--- config.mk ---
export PLATFORM = ihp-sg13g2
export DESIGN_NAME = regfile_arbiter
export DESIGN_NICKNAME = d
export VERILOG_FILES = /design/src/rtl/regfile_arb_pkg.sv /design/src/rtl/regfile_arbiter_rr_arb2.sv /design/src/rtl/regfile_arbiter.sv
export SDC_FILE = /design/constraint.sdc
export NUM_CORES = 1
export LEC_CHECK = 0
export BUFFER_PORTS_ARGS = -buffer_cell sg13g2_buf_2
export CORE_MARGIN = 20
export CORE_UTILIZATION = 45
export DETAILED_ROUTE_END_ITERATION = 16
export PLACE_DENSITY = 0.79
export REMOVE_ABC_BUFFERS = 1
export SYNTH_ARGS = -nofsm -noshare
export SYNTH_HDL_FRONTEND = slang
export SYNTH_HIERARCHICAL = 1
export SYNTH_SLANG_ARGS = --single-unit
--- constraint.sdc ---
create_clock -name clk -period 1.1 [get_ports clk]
set_input_delay 0.055 -clock clk [delete_from_list [all_inputs] [get_ports clk]]
set_output_delay 0.055 -clock clk [all_outputs]
set_load 0.01 [all_outputs]
--- src/rtl/regfile_arb_pkg.sv ---
// regfile_arb_pkg: shared widths, requester ids and lock states for regfile_arbiter
//   DEF_DW / DEF_AW : default data / address widths of the 8x16 regfile
//   req_id_e        : requester identifiers (CPU control FSM, debug/loader)
//   lock_state_e    : ownership-lock FSM states (used with REGFILE_ARB_LOCK_EN)
package regfile_arb_pkg;
    localparam int DEF_DW = 16;
    localparam int DEF_AW = 3;
    typedef enum logic {
        REQ_CPU = 1'b0,
        REQ_DBG = 1'b1
    } req_id_e;
    typedef enum logic [1:0] {
        UNLOCKED = 2'd0,
        LOCK0    = 2'd1,
        LOCK1    = 2'd2
    } lock_state_e;
endpackage

--- src/rtl/regfile_arbiter_rr_arb2.sv ---
// rr_arb2: two-way round-robin pick, one-hot grant
//   req_i  : requests from requester 0 (bit 0) and 1 (bit 1)
//   last_i : id granted most recently; the other id wins a tie
//   mask_i : requests blocked by the lock FSM
//   gnt_o  : one-hot (or zero) grant
module rr_arb2
    import regfile_arb_pkg::*;
(
    input  logic    [1:0] req_i,
    input  req_id_e       last_i,
    input  logic    [1:0] mask_i,
    output logic    [1:0] gnt_o
);
    logic [1:0] r;
    always_comb begin
        r        = req_i & ~mask_i;
        gnt_o[0] = r[0] & (~r[1] | (last_i == REQ_DBG));
        gnt_o[1] = r[1] & (~r[0] | (last_i == REQ_CPU));
    end
endmodule

--- src/rtl/regfile_arbiter.sv ---
// regfile_arbiter: round-robin sharing of the regfile read/write ports by two requesters
//   clk, reset              : clock, synchronous active-high reset
//   req*/we*/addr*/wdata*   : requester transactions, held until granted
//   gnt*                    : combinational grant
//   rvalid*/rdata*          : registered read data, rvalid pulses the cycle after gnt
//   lock*                   : ownership hold, only when REGFILE_ARB_LOCK_EN is defined
//   rf_*                    : control/data connections to the regfile instance
module regfile_arbiter
    import regfile_arb_pkg::*;
#(
    parameter int DW = DEF_DW,
    parameter int AW = DEF_AW
) (
    input  logic          clk,
    input  logic          reset,
`ifdef REGFILE_ARB_LOCK_EN
    input  logic          lock0,
    input  logic          lock1,
`endif
    input  logic          req0,
    input  logic          req1,
    input  logic          we0,
    input  logic          we1,
    input  logic [AW-1:0] addr0,
    input  logic [AW-1:0] addr1,
    input  logic [DW-1:0] wdata0,
    input  logic [DW-1:0] wdata1,
    output logic          gnt0,
    output logic          gnt1,
    output logic          rvalid0,
    output logic          rvalid1,
    output logic [DW-1:0] rdata0,
    output logic [DW-1:0] rdata1,
    output logic          rf_write,
    output logic [AW-1:0] rf_writenum,
    output logic [AW-1:0] rf_readnum,
    output logic [DW-1:0] rf_data_in,
    input  logic [DW-1:0] rf_data_out
);
    req_id_e       last_q, last_d;
    logic [1:0]    arb_gnt, gnt, mask, rd, rvalid_q;
    logic [DW-1:0] rdata0_q, rdata1_q, wdata;
    logic [AW-1:0] addr;
    logic          we, any;

    rr_arb2 u_rr (
        .req_i  ({req1, req0}),
        .last_i (last_q),
        .mask_i (mask),
        .gnt_o  (arb_gnt)
    );

    always_comb begin
        gnt         = reset ? 2'b00 : arb_gnt;
        any         = |gnt;
        we          = gnt[1] ? we1 : we0;
        addr        = gnt[1] ? addr1 : addr0;
        wdata       = gnt[1] ? wdata1 : wdata0;
        rf_write    = any & we;
        rf_writenum = rf_write ? addr : '0;
        rf_data_in  = rf_write ? wdata : '0;
        rf_readnum  = (any & ~we) ? addr : '0;
        rd          = gnt & ~{we1, we0};
        last_d      = gnt[1] ? REQ_DBG : gnt[0] ? REQ_CPU : last_q;
    end

`ifdef REGFILE_ARB_LOCK_EN
    lock_state_e lock_q, lock_d;
    // A held lock only releases on its own lock bit, regardless of grants.
    always_comb begin
        mask   = (lock_q == LOCK0) ? 2'b10 : (lock_q == LOCK1) ? 2'b01 : 2'b00;
        lock_d = (lock_q == LOCK0) ? (lock0 ? LOCK0 : UNLOCKED) :
                 (lock_q == LOCK1) ? (lock1 ? LOCK1 : UNLOCKED) :
                 (gnt[0] & lock0)  ? LOCK0 :
                 (gnt[1] & lock1)  ? LOCK1 : UNLOCKED;
    end
    always_ff @(posedge clk) lock_q <= reset ? UNLOCKED : lock_d;
`else
    assign mask = 2'b00;
`endif

    always_ff @(posedge clk) begin
        if (reset) begin
            last_q   <= REQ_DBG;
            rvalid_q <= 2'b00;
            rdata0_q <= '0;
            rdata1_q <= '0;
        end else begin
            last_q   <= last_d;
            rvalid_q <= rd;
            if (rd[0]) rdata0_q <= rf_data_out;
            if (rd[1]) rdata1_q <= rf_data_out;
        end
    end

    assign gnt0    = gnt[0];
    assign gnt1    = gnt[1];
    assign rvalid0 = rvalid_q[0];
    assign rvalid1 = rvalid_q[1];
    assign rdata0  = rdata0_q;
    assign rdata1  = rdata1_q;
endmodule
======== After elaboration in Yosys (flattened, before gate mapping) ========
Cells that the tools add are included.
storage, ports and cells
  word-level logic and storage cells ...... 25
  input port bits ......................... 60
  register bits ........................... 35
  output and inout bits ................... 59
cells by class
  reductions and logical operators ........ 2
  multiplexer cells ....................... 7
  bitwise logic cells ..................... 12
operators with widths
  cell                count
  2-to-1 mux 16 bit   2
  2-to-1 mux 3 bit    3
  bitwise AND 1 bit   4
  inverter 1 bit      4
  OR reduction 2 bit  2
  bitwise AND 2 bit   1
  2-to-1 mux 2 bit    1
  inverter 2 bit      1
  bitwise OR 1 bit    2
  2-to-1 mux 1 bit    1

======== Longest topological paths before layout ========
Gate-level depths: netlist of run 1.
  depth in word-level cells ............... 8
  depth in mapped cells ................... 7
  depth with buffers taken out ............ 5

======== Hierarchy ========
The synthesis of run 1 kept the hierarchy.
modules (own cells, without submodules)
  module           instances  area each (sq um)  cells an instance  sequential area each (sq um)
  regfile_arbiter  1          3527.1             190                1714.6
  rr_arb2          1          58.1               6                  0.0

======== Worst setup path before layout of run 1 ========
Ideal clock, no wire load.
  path type ............................... reg2reg
  from .................................... register last_q
  to ...................................... register rdata0_q[10] (netlist: rdata0[10])
  clock period less this slack ............ 996 ps
  path slack .............................. 104 ps
  required time ........................... 978 ps
  data arrival time ....................... 874 ps
  library setup time ...................... 122 ps
  stages on the path, launching flop included .. 8
  path buffers ............................ 2
  cell sequence ........................... dfrbpq_1 inv_1 a21oi_1 nor2b_2 and2_2 buf_8 buf_16 mux2_1
between the ends
  longest elaborated chain between the ends .. 4
RTL lines
  what                    RTL line                       RTL
  start, declared         regfile_arbiter.sv:40          req_id_e last_q, last_d;
  start signal, assigned  regfile_arbiter.sv:89          last_q <= last_d;
  bitwise OR 1 bit        regfile_arbiter_rr_arb2.sv:17  gnt_o[0] = r[0] & (~r[1] | (last_i == REQ_DBG));
  bitwise AND 1 bit       regfile_arbiter_rr_arb2.sv:17
  net arb_gnt[0]          regfile_arbiter.sv:41          logic [1:0] arb_gnt, gnt, mask, rd, rvalid_q;
  2-to-1 mux 2 bit        regfile_arbiter.sv:54          gnt = reset ? 2'b00 : arb_gnt;
  net gnt0                regfile_arbiter.sv:28          output logic gnt0,
  bitwise AND 2 bit       regfile_arbiter.sv:63          rd = gnt & ~{we1, we0};
  end signal, assigned    regfile_arbiter.sv:91          if (rd[0]) rdata0_q <= rf_data_out;
  end, declared           regfile_arbiter.sv:42          logic [DW-1:0] rdata0_q, rdata1_q, wdata;
The timed path passes the listed nets, and every way through them passes these cells.
A chain may end at the register's enable or synchronous reset.

======== Worst setup path after layout of run 1 ========
  from .................................... register last_q
  to ...................................... output port rf_data_in[2]
between the ends
  longest elaborated chain between the ends .. 7
  elaborated cells on any way between the ends .. 11
  those cells by class .................... mux: 4; bitwise: 6; reduce/logical: 1
RTL lines
  what                                                           RTL line                                      RTL
  inverter 1 bit *                                               regfile_arbiter_rr_arb2.sv:18                 gnt_o[1] = r[1] & (~r[0] | (last_i == REQ_CPU));
  bitwise OR 1 bit *                                             regfile_arbiter_rr_arb2.sv:18
  bitwise AND 1 bit *                                            regfile_arbiter_rr_arb2.sv:18
  net arb_gnt[1]                                                 regfile_arbiter.sv:41
  2-to-1 mux 2 bit *                                             regfile_arbiter.sv:54
  OR reduction 2 bit / 2-to-1 mux 1 bit (equally long branches)  regfile_arbiter.sv:55, regfile_arbiter.sv:56
  bitwise AND 1 bit                                              regfile_arbiter.sv:59                         rf_write = any & we;
  2-to-1 mux 16 bit *                                            regfile_arbiter.sv:61                         rf_data_in = rf_write ? wdata : '0;
  end, declared                                                  regfile_arbiter.sv:37                         output logic [DW-1:0] rf_data_in,
The timed path passes the listed nets; every way through them passes the cells marked *.

==> run metrics, run 1 <==
Period minus WS final=1.25 ns; Starting Density=48.6%; Netlist cell types=20; CP Max Fanout=7; status=complete, but fails checks; routed vias/inst=4.87; Peak VDD IR=5.71 mV; H-tree lvl count=3; max incr delay on CP=0.20 ns; Fin. Hold Viols=0; Final Setup Violations=23; CTS root buffer=buf_4; share of layout cells above drive strength 1=48.8%; Overall Global Routing Usage=7.54%; RSZ-0062 raised after global routing=true; Leakage Power=153 nW; via count=1885; total grt overflow=0; antenna cells=0; Crit-path slowest cell=dfrbpq_2; clock sink count=35; residual DRC count=0; Max clock buf depth=2; Slew Limit Fails=0; Synth area leaders=dfrbpq_1, mux2_1, nor2b_1; # Taps=0; crit path kind=register to output port; CP top delay family=buffers and inverters; netlist area before placement=3590 um2; Metal3 wire len=roughly 4800 um; pre-CTS setup slack=0.00163 ns; YS warnings=4; number of fill cells=340; clk_skew=0.00198 ns; gpl congestion=between 0.5 and 0.6; HP Class=input pin to register; Die Wd=129 um; CP startpoint kind=register; Multi-input gate area=1800 um2; FF+latch area=1720 um2; top cell type's share of synthesized area=47.8%; Metal2 WL=5120 um; most frequent cells in the layout=buf_2, nor2b_1, mux2_1, tiehi, dfrbpq_1; Post-Synthesis Cells=196; largest area contributor in the netlist=dfrbpq_1; PortBufs=118; initial antenna violation count=0; height of the die=129 um; global-route wire length before repair=13400 um; slew at the pin with the worst max-slew slack=slightly below 0.2 ns; # IOs=119; worst skew pair latency=0.22 ns; Avg Cell Area, Syn=18.3 um2; DR WL Metal4=136 um; crit path cell chain=nand3b_1 -> and2_2 -> buf_8 -> buf_16 -> buf_1 -> nor2b_2 -> a21oi_2 -> nor3_2 -> buf_2; placed inst area=4960 um2; Critical Path RT=1.04 ns; Cells on Worst Hold Path=2; Worst-path clk slew=0.04 ns; register area share after synthesis=approximately 48%; worst endpoint data arrival time=roughly 1.2 ns; most common cell after layout, fill and taps aside=buf_2; CP bufs+invs=4; die area=16700 um2; PD cells=503 nW/um2; TritonCTS Buffers=9; routed len/inst=25.9 um; Core Area=7380 um2; router iterations before antenna repair=4; relative slew slack=between 90% and 100%; largest net degree at the start of global routing=9; row count=22; worst reg-to-reg path cell count=6; Yosys reg bits=35; critical path depth=9; CTS tree=done; # Max-Cap Violations=0; post-detailed-route count of antenna-violating nets=0; fmax=0.802 GHz; post-route cell area=around 5600 um2; fin worst setup slack=-0.147 ns; Post-Route WL=10000 um; DRT iter0 DRCs=64; P&R area growth vs syn=57.1%; DP HPWL=7740 um; Crit. End Element=output port; number of global-route vias before repair=1932; Final period util=113%; Nets=444; pins over their fanout limit=0; failing checks=setup timing
layer usage:
layer   track usage (%)  part of all wire [%]  vias up
Metal3             12.6                    48       32
Metal5                0                     0        -
Metal1                -                     -     1023
Metal2             18.2                    51      830
Metal4                0                   1.4        0
synthesized netlist by cell type, drive strengths merged:
master,number
a21oi,17
a22oi,2
and2,3
buf,16
dfrbpq,35
inv,4
mux2,35
nand2b,4
nand3b,1
nor2,8
nor2b,52
nor3,16
o21ai,1
tiehi,1
tielo,1
flip-flops by register name (all words and copies together) (netlist names):
register / flops
rvalid_q: 2
rdata0: 16
last_q: 1
rdata1: 16
worst reg2reg max path: cells and delay by family, from the launching register on:
family	cells	stage delay, ns
buffers and inverters	1	0.12
flip-flops	1	0.19
multiplexers	1	0.16
AND/OR/NAND/NOR	4	0.45
worst paths after layout:
check | start | slack (ns) | to
max | last_q | -0.15 | rf_data_in[2]
min | rf_data_out[14] | 0.03 | rdata1[14]
max reg2reg | last_q | 0.06 | rdata1[9]
min reg2reg | last_q | 0.33 | last_q
stage by stage:
stage / utilization [%] / cells / TNS (ns) / hold slack (ns) / total power, mW
CTS: 73.0 / 381 / -2.50 / 0.0219 / 2.79
detailed placement: 67.1 / 362 / 0 / 0.254 / 2.14
global route: 76.3 / 387 / -4.34 / 0.0127 / 2.93
global placement: 67.1 / 362 / 0 / 0.252 / 2.14
floorplan: - / 216 / -12.66 / 0.138 / 1.95
finish: 76.3 / 387 / -2.58 / 0.0325 / 2.83
power breakdown:
group	internal (mW)	switching, mW	total [mW]
clock network	0.313	0.288	0.601
registers	1.77	0.0121	1.78
logic	0.249	0.199	0.449
layout make-up:
cell class,instances,area share [%]
repair buffers,157,29.5
multi-input cells,139,32.0
clock buffers,9,2.32
tie cells,38,4.90
clock inverters,5,0.483
inverters,4,0.387
flip-flops and latches,35,30.5
what timing repair did:
| action | in CTS | in global routing |
|---|---|---|
| gates resized for setup | 36 | 28 |
| hold buffers | 0 | 0 |
| pin swaps | 6 | 10 |
| endpoints found under the setup margin | 24 | 29 |
| setup buffers | 5 | 6 |
logic make-up after synthesis:
kind of cell | after synthesis | share of synthesized area, %
AND/OR/NAND/NOR | 84 | 21.4
multiplexers | 35 | 17.7
flip-flops | 35 | 47.8
AO/OA/AOI/OAI | 20 | 5.16
buffers and inverters | 20 | 7.54
other | 2 | 0.405
(Power assumes the default switching activity.)
==> inputs of run 2 (changes only) <==
CTS_CLUSTER_SIZE = 6   (was default)
clock period = 1.5 ns   (was 1.1 ns; I/O delays follow)
==> run metrics, run 2 (synthesized netlist as in run 1, its figures left out) <==
Slew Limit Fails=0; Crit-path slowest cell=dfrbpq_1; Die Wd=129 um; relative slew slack=91.4%; Overall Global Routing Usage=7.47%; sequential power share=between 60% and 70%; fmax=between 0.7 and 0.8 GHz; routed vias/inst=approximately 4.8; row count=22; worst reg-to-reg path cell count=6; crit path cell chain=inv_1 -> a21oi_1 -> nor2b_1 -> a22oi_1 -> buf_2 -> nor3_1 -> buf_2; status=complete, no violations; number of fill cells=398; Leakage Power=176 nW; Comb power frac=around 12%; NetSw=0.340 mW; worst skew pair latency=0.22 ns; PortBufs=118; Final period util=89.9%; H-tree lvl count=3; Setup crit end=rf_data_in[9]; Peak VDD IR=2.75 mV; pins over their fanout limit=0; number of global-route vias before repair=approximately 1900; PD cells=400 nW/um2; clock sink count=35; largest net degree at the start of global routing=9; max incr delay on CP=about 0.2 ns; P&R area growth vs syn=39.4%; Starting Density=about half; most common cell after layout, fill and taps aside=buf_2; clk_skew=0.00299 ns; residual DRC count=0; initial antenna violation count=0; Critical Path RT=about 1.4 ns; Core Area=7380 um2; router iterations before antenna repair=4; CTS root buffer=buf_4; crit path from=last_q; worst endpoint data arrival time=1.27 ns; setup_tns=0 ns; R2R Path Start=last_q; CP Max Fanout=8; Period minus WS final=1.35 ns; global-route wire length before repair=roughly 13000 um; antenna cells=0; # Max-Cap Violations=0; # Taps=0; Crit. End Element=output port; crit path kind=register to output port; total grt overflow=0; routed len/inst=approximately 25 um; gpl congestion=0.532; Final Setup Violations=0; flop-to-flop setup slack=0.29 ns; TritonCTS Buffers=9; Final Power=2.00 mW; Sw Ratio=17.0%; most frequent cells in the layout=buf_2, nor2b_1, mux2_1, dfrbpq_1, tiehi; placed inst area=~4800 um2; Worst-path clk slew=around 0.04 ns; slew at the pin with the worst max-slew slack=0.215 ns; post-route cell area=5000 um2; post-detailed-route count of antenna-violating nets=0; via count=between 1500 and 2000; DP HPWL=approximately 7700 um; height of the die=129 um; r2r endpoint=rdata0[12]; share of layout cells above drive strength 1=37.3%; Max clock buf depth=2; DRT iter0 DRCs=51; proportion of power drawn by the clock network=approximately 22%; Nets=427; Post-Route WL=9100 um; Fin. Hold Viols=0; # IOs=between 100 and 150; Internal Pwr Total=about 1.7 mW; CP startpoint kind=register; CTS tree=done; most used cell, CP=buf_2; die area=~17000 um2; HP Class=input pin to register
run 2: worst min path at each step:
stage | start | endpoint | slack, ns | cells after the start
after floorplan | reset | gnt0 | 0.18 | 1
after global placement | rf_data_out[5] | rdata0[5] | 0.27 | 2
after detailed placement | rf_data_out[0] | rdata0[0] | 0.27 | 2
after CTS | rf_data_out[8] | rdata1[8] | 0.04 | 2
after global routing | rf_data_out[8] | rdata1[8] | 0.03 | 2
final | rf_data_out[8] | rdata1[8] | 0.05 | 2
run 2: area by class of cell:
| class | instances | area (um2) | share of cell area [%] |
|---|---|---|---|
| inverter | 4 | 21.8 | 0.436 |
| multi-input combinational | 139 | 1590 | 31.7 |
| timing repair buffer | 140 | 1240 | 24.8 |
| clock inverter | 5 | 27.2 | 0.545 |
| clock buffer | 9 | 131 | 2.61 |
| sequential | 35 | 1710 | 34.3 |
| tie | 38 | 276 | 5.52 |
run 2: power groups by stage:
| stage | sequential (mW) | clock, mW | combinational [mW] |
|---|---|---|---|
| after floorplan | 1.33 | 0 | 0.104 |
| after global placement | 1.32 | 0 | 0.233 |
| after detailed placement | 1.32 | 0 | 0.238 |
| after CTS | 1.31 | 0.462 | 0.239 |
| after global routing | 1.31 | 0.503 | 0.267 |
| final | 1.31 | 0.448 | 0.243 |
run 2: repair_timing:
item	CTS	global route
hold buffers	0	0
setup buffers	0	2
gates resized for setup	0	4
setup endpoints to repair	0	17
run 2: critical path, delay by kind of cell (launching register included):
kind | cells | cell delay (ns)
AO/OA/AOI/OAI | 2 | 0.27
AND/OR/NAND/NOR | 2 | 0.29
buffers and inverters | 3 | 0.31
flip-flops | 1 | 0.20
run 2: metrics by stage:
stage / hold slack [ns] / util, % / std cells / setup WS (ns)
2_1_floorplan: 0.178 / - / 216 / 0.0147
3_3_place_gp: 0.272 / 65.2 / 354 / 0.325
3_5_place_dp: 0.272 / 65.2 / 354 / 0.277
4_1_cts: 0.0410 / 67.4 / 368 / 0.0741
5_1_grt: 0.0292 / 67.7 / 370 / -0.00325
6_report: 0.0484 / 67.7 / 370 / 0.152
run 2: routing by layer:
| layer | vias up | track usage (%) | wire [um] |
|---|---|---|---|
| Metal1 | 985 | - | - |
| Metal2 | 771 | 17.6 | 4430 |
| Metal4 | 2 | 0 | 98 |
| Metal5 | - | 0 | 23 |
| Metal3 | 14 | 12.8 | 4550 |
==> inputs of run 3 (changes only) <==
SETUP_SLACK_MARGIN = 0.5   (was default)
==> run metrics, run 3 (synthesized netlist as in run 1, its figures left out) <==
post-detailed-route count of antenna-violating nets=0; PD cells=371 nW/um2; row count=22; Leakage Power=159 nW; post-route cell area=5570 um2; relative slew slack=between 90% and 100%; slew at the pin with the worst max-slew slack=0.230 ns; max incr delay on CP=0.20 ns; Final Core Density=between 70 and 80%; largest net degree at the start of global routing=9; Final Setup Violations=0; Nets=443; Crit. End Element=output port; clk_skew=0.00205 ns; H-tree lvl count=3; crit path cell chain=nand3b_1 -> and2_2 -> buf_8 -> buf_8 -> buf_16 -> nor2b_1 -> a21oi_1 -> nor3_2 -> buf_2; Starting Density=48.6%; CTS tree=done; CP bufs+invs=4; clock sink count=35; DP HPWL=7670 um; pins over their fanout limit=0; gpl congestion=0.532; most used cell, CP=buf_8; most common cell after layout, fill and taps aside=buf_2; # Max-Cap Violations=0; residual DRC count=0; RSZ-0062 raised after global routing=true; die area=16700 um2; Fin. Hold Viols=0; hold buffers post-CTS=0; placed inst area=4820 um2; Slew Limit Fails=0; TritonCTS Buffers=9; worst skew pair latency=0.22 ns; # Taps=0; fin worst setup slack=0.236 ns; Critical Path RT=1.42 ns; P&R area growth vs syn=55.4%; PortBufs=about 120; CTS root buffer=buf_4; share of layout cells above drive strength 1=47.9%; Worst-path clk slew=0.04 ns; CP top delay family=simple AND/OR/NAND/NOR gates; routed vias/inst=slightly below 5; HP Class=input pin to register; Die Wd=129 um; height of the die=roughly 130 um; worst endpoint data arrival time=1.19 ns; most frequent cells in the layout=buf_2, nor2b_1, mux2_1, tiehi, dfrbpq_1; via count=1864; Core Area=7380 um2; router iterations before antenna repair=4; initial antenna violation count=0; # IOs=119; fmax=0.791 GHz; crit path kind=register to output port; antenna cells=0; number of global-route vias before repair=1967; Period minus WS final=1.26 ns; status=complete, no violations; Max clock buf depth=2; CP startpoint kind=register; Overall Global Routing Usage=7.80%; Peak VDD IR=around 2.7 mV; DRT iter0 DRCs=74; CP Max Fanout=6; pre-CTS setup slack=0.277 ns; setup_tns=0 ns; global-route wire length before repair=13900 um; routed len/inst=25.7 um; Crit-path slowest cell=dfrbpq_2; Post-Route WL=just under 10000 um; total grt overflow=0; Final period util=84.3%
## run 3: cell types whose count changed in the layout (fill, tap and decap cells not counted), sizes merged
cell,before,now
buf,149,165
## run 3: final timing paths
path | from | endpoint | slack, ns | depth (start not counted)
max | last_q | rf_data_in[13] | 0.24 | 9
min | rf_data_out[8] | rdata1[8] | 0.05 | 2
max reg2reg | last_q | rdata0[12] | 0.38 | 9
min reg2reg | rdata0[1] | rdata0[1] | 0.38 | 2
## run 3: timing repair
| action | in CTS | in global routing |
|---|---|---|
| gates resized for setup | 31 | 43 |
| setup buffers | 14 | 4 |
| setup endpoints to repair | 51 | 58 |
| hold endpoints to repair | 0 | 0 |
| pin swaps | 4 | 21 |
## run 3: layer usage
layer   vias to the layer above  global-route usage, %  wire, um
Metal1                     1024                      -         -
Metal2                      830                   18.7      5090
Metal3                       10                   13.1      4750
Metal4                        0                      0        76
Metal5                        -                      0         0
## run 3: final cells by class
class                           count  area [um2]
Inverter                            4        23.6
Tie cell                           38         276
Sequential cell                    35        1720
Clock buffer                        9         131
Fill cell                         337        1810
Timing Repair Buffer              156        1650
Multi-Input combinational cell    139        1750
Clock inverter                      5        27.2
## run 3: per-stage QoR
step	std cells	power (mW)	hold slack, ns
after detailed placement	354	1.56	0.272
after global placement	354	1.55	0.272
after global routing	386	2.14	0.0291
after CTS	382	2.03	0.0410
after floorplan	216	1.43	0.178
final	386	2.07	0.0481
## run 3: power breakdown
group	switching, mW	internal, mW
Clock	0.220	0.230
Sequential	0.00905	1.30
Combinational	0.137	0.172
## run 3: worst register-to-register path, stage delays in order, from the launching register on
cell	delay (ns)
dfrbpq_2	0.20
inv_2	0.03
a21oi_2	0.06
buf_1	0.08
buf_2	0.07
nor2b_2	0.11
and2_2	0.15
buf_8	0.09
buf_16	0.07
mux2_1	0.15
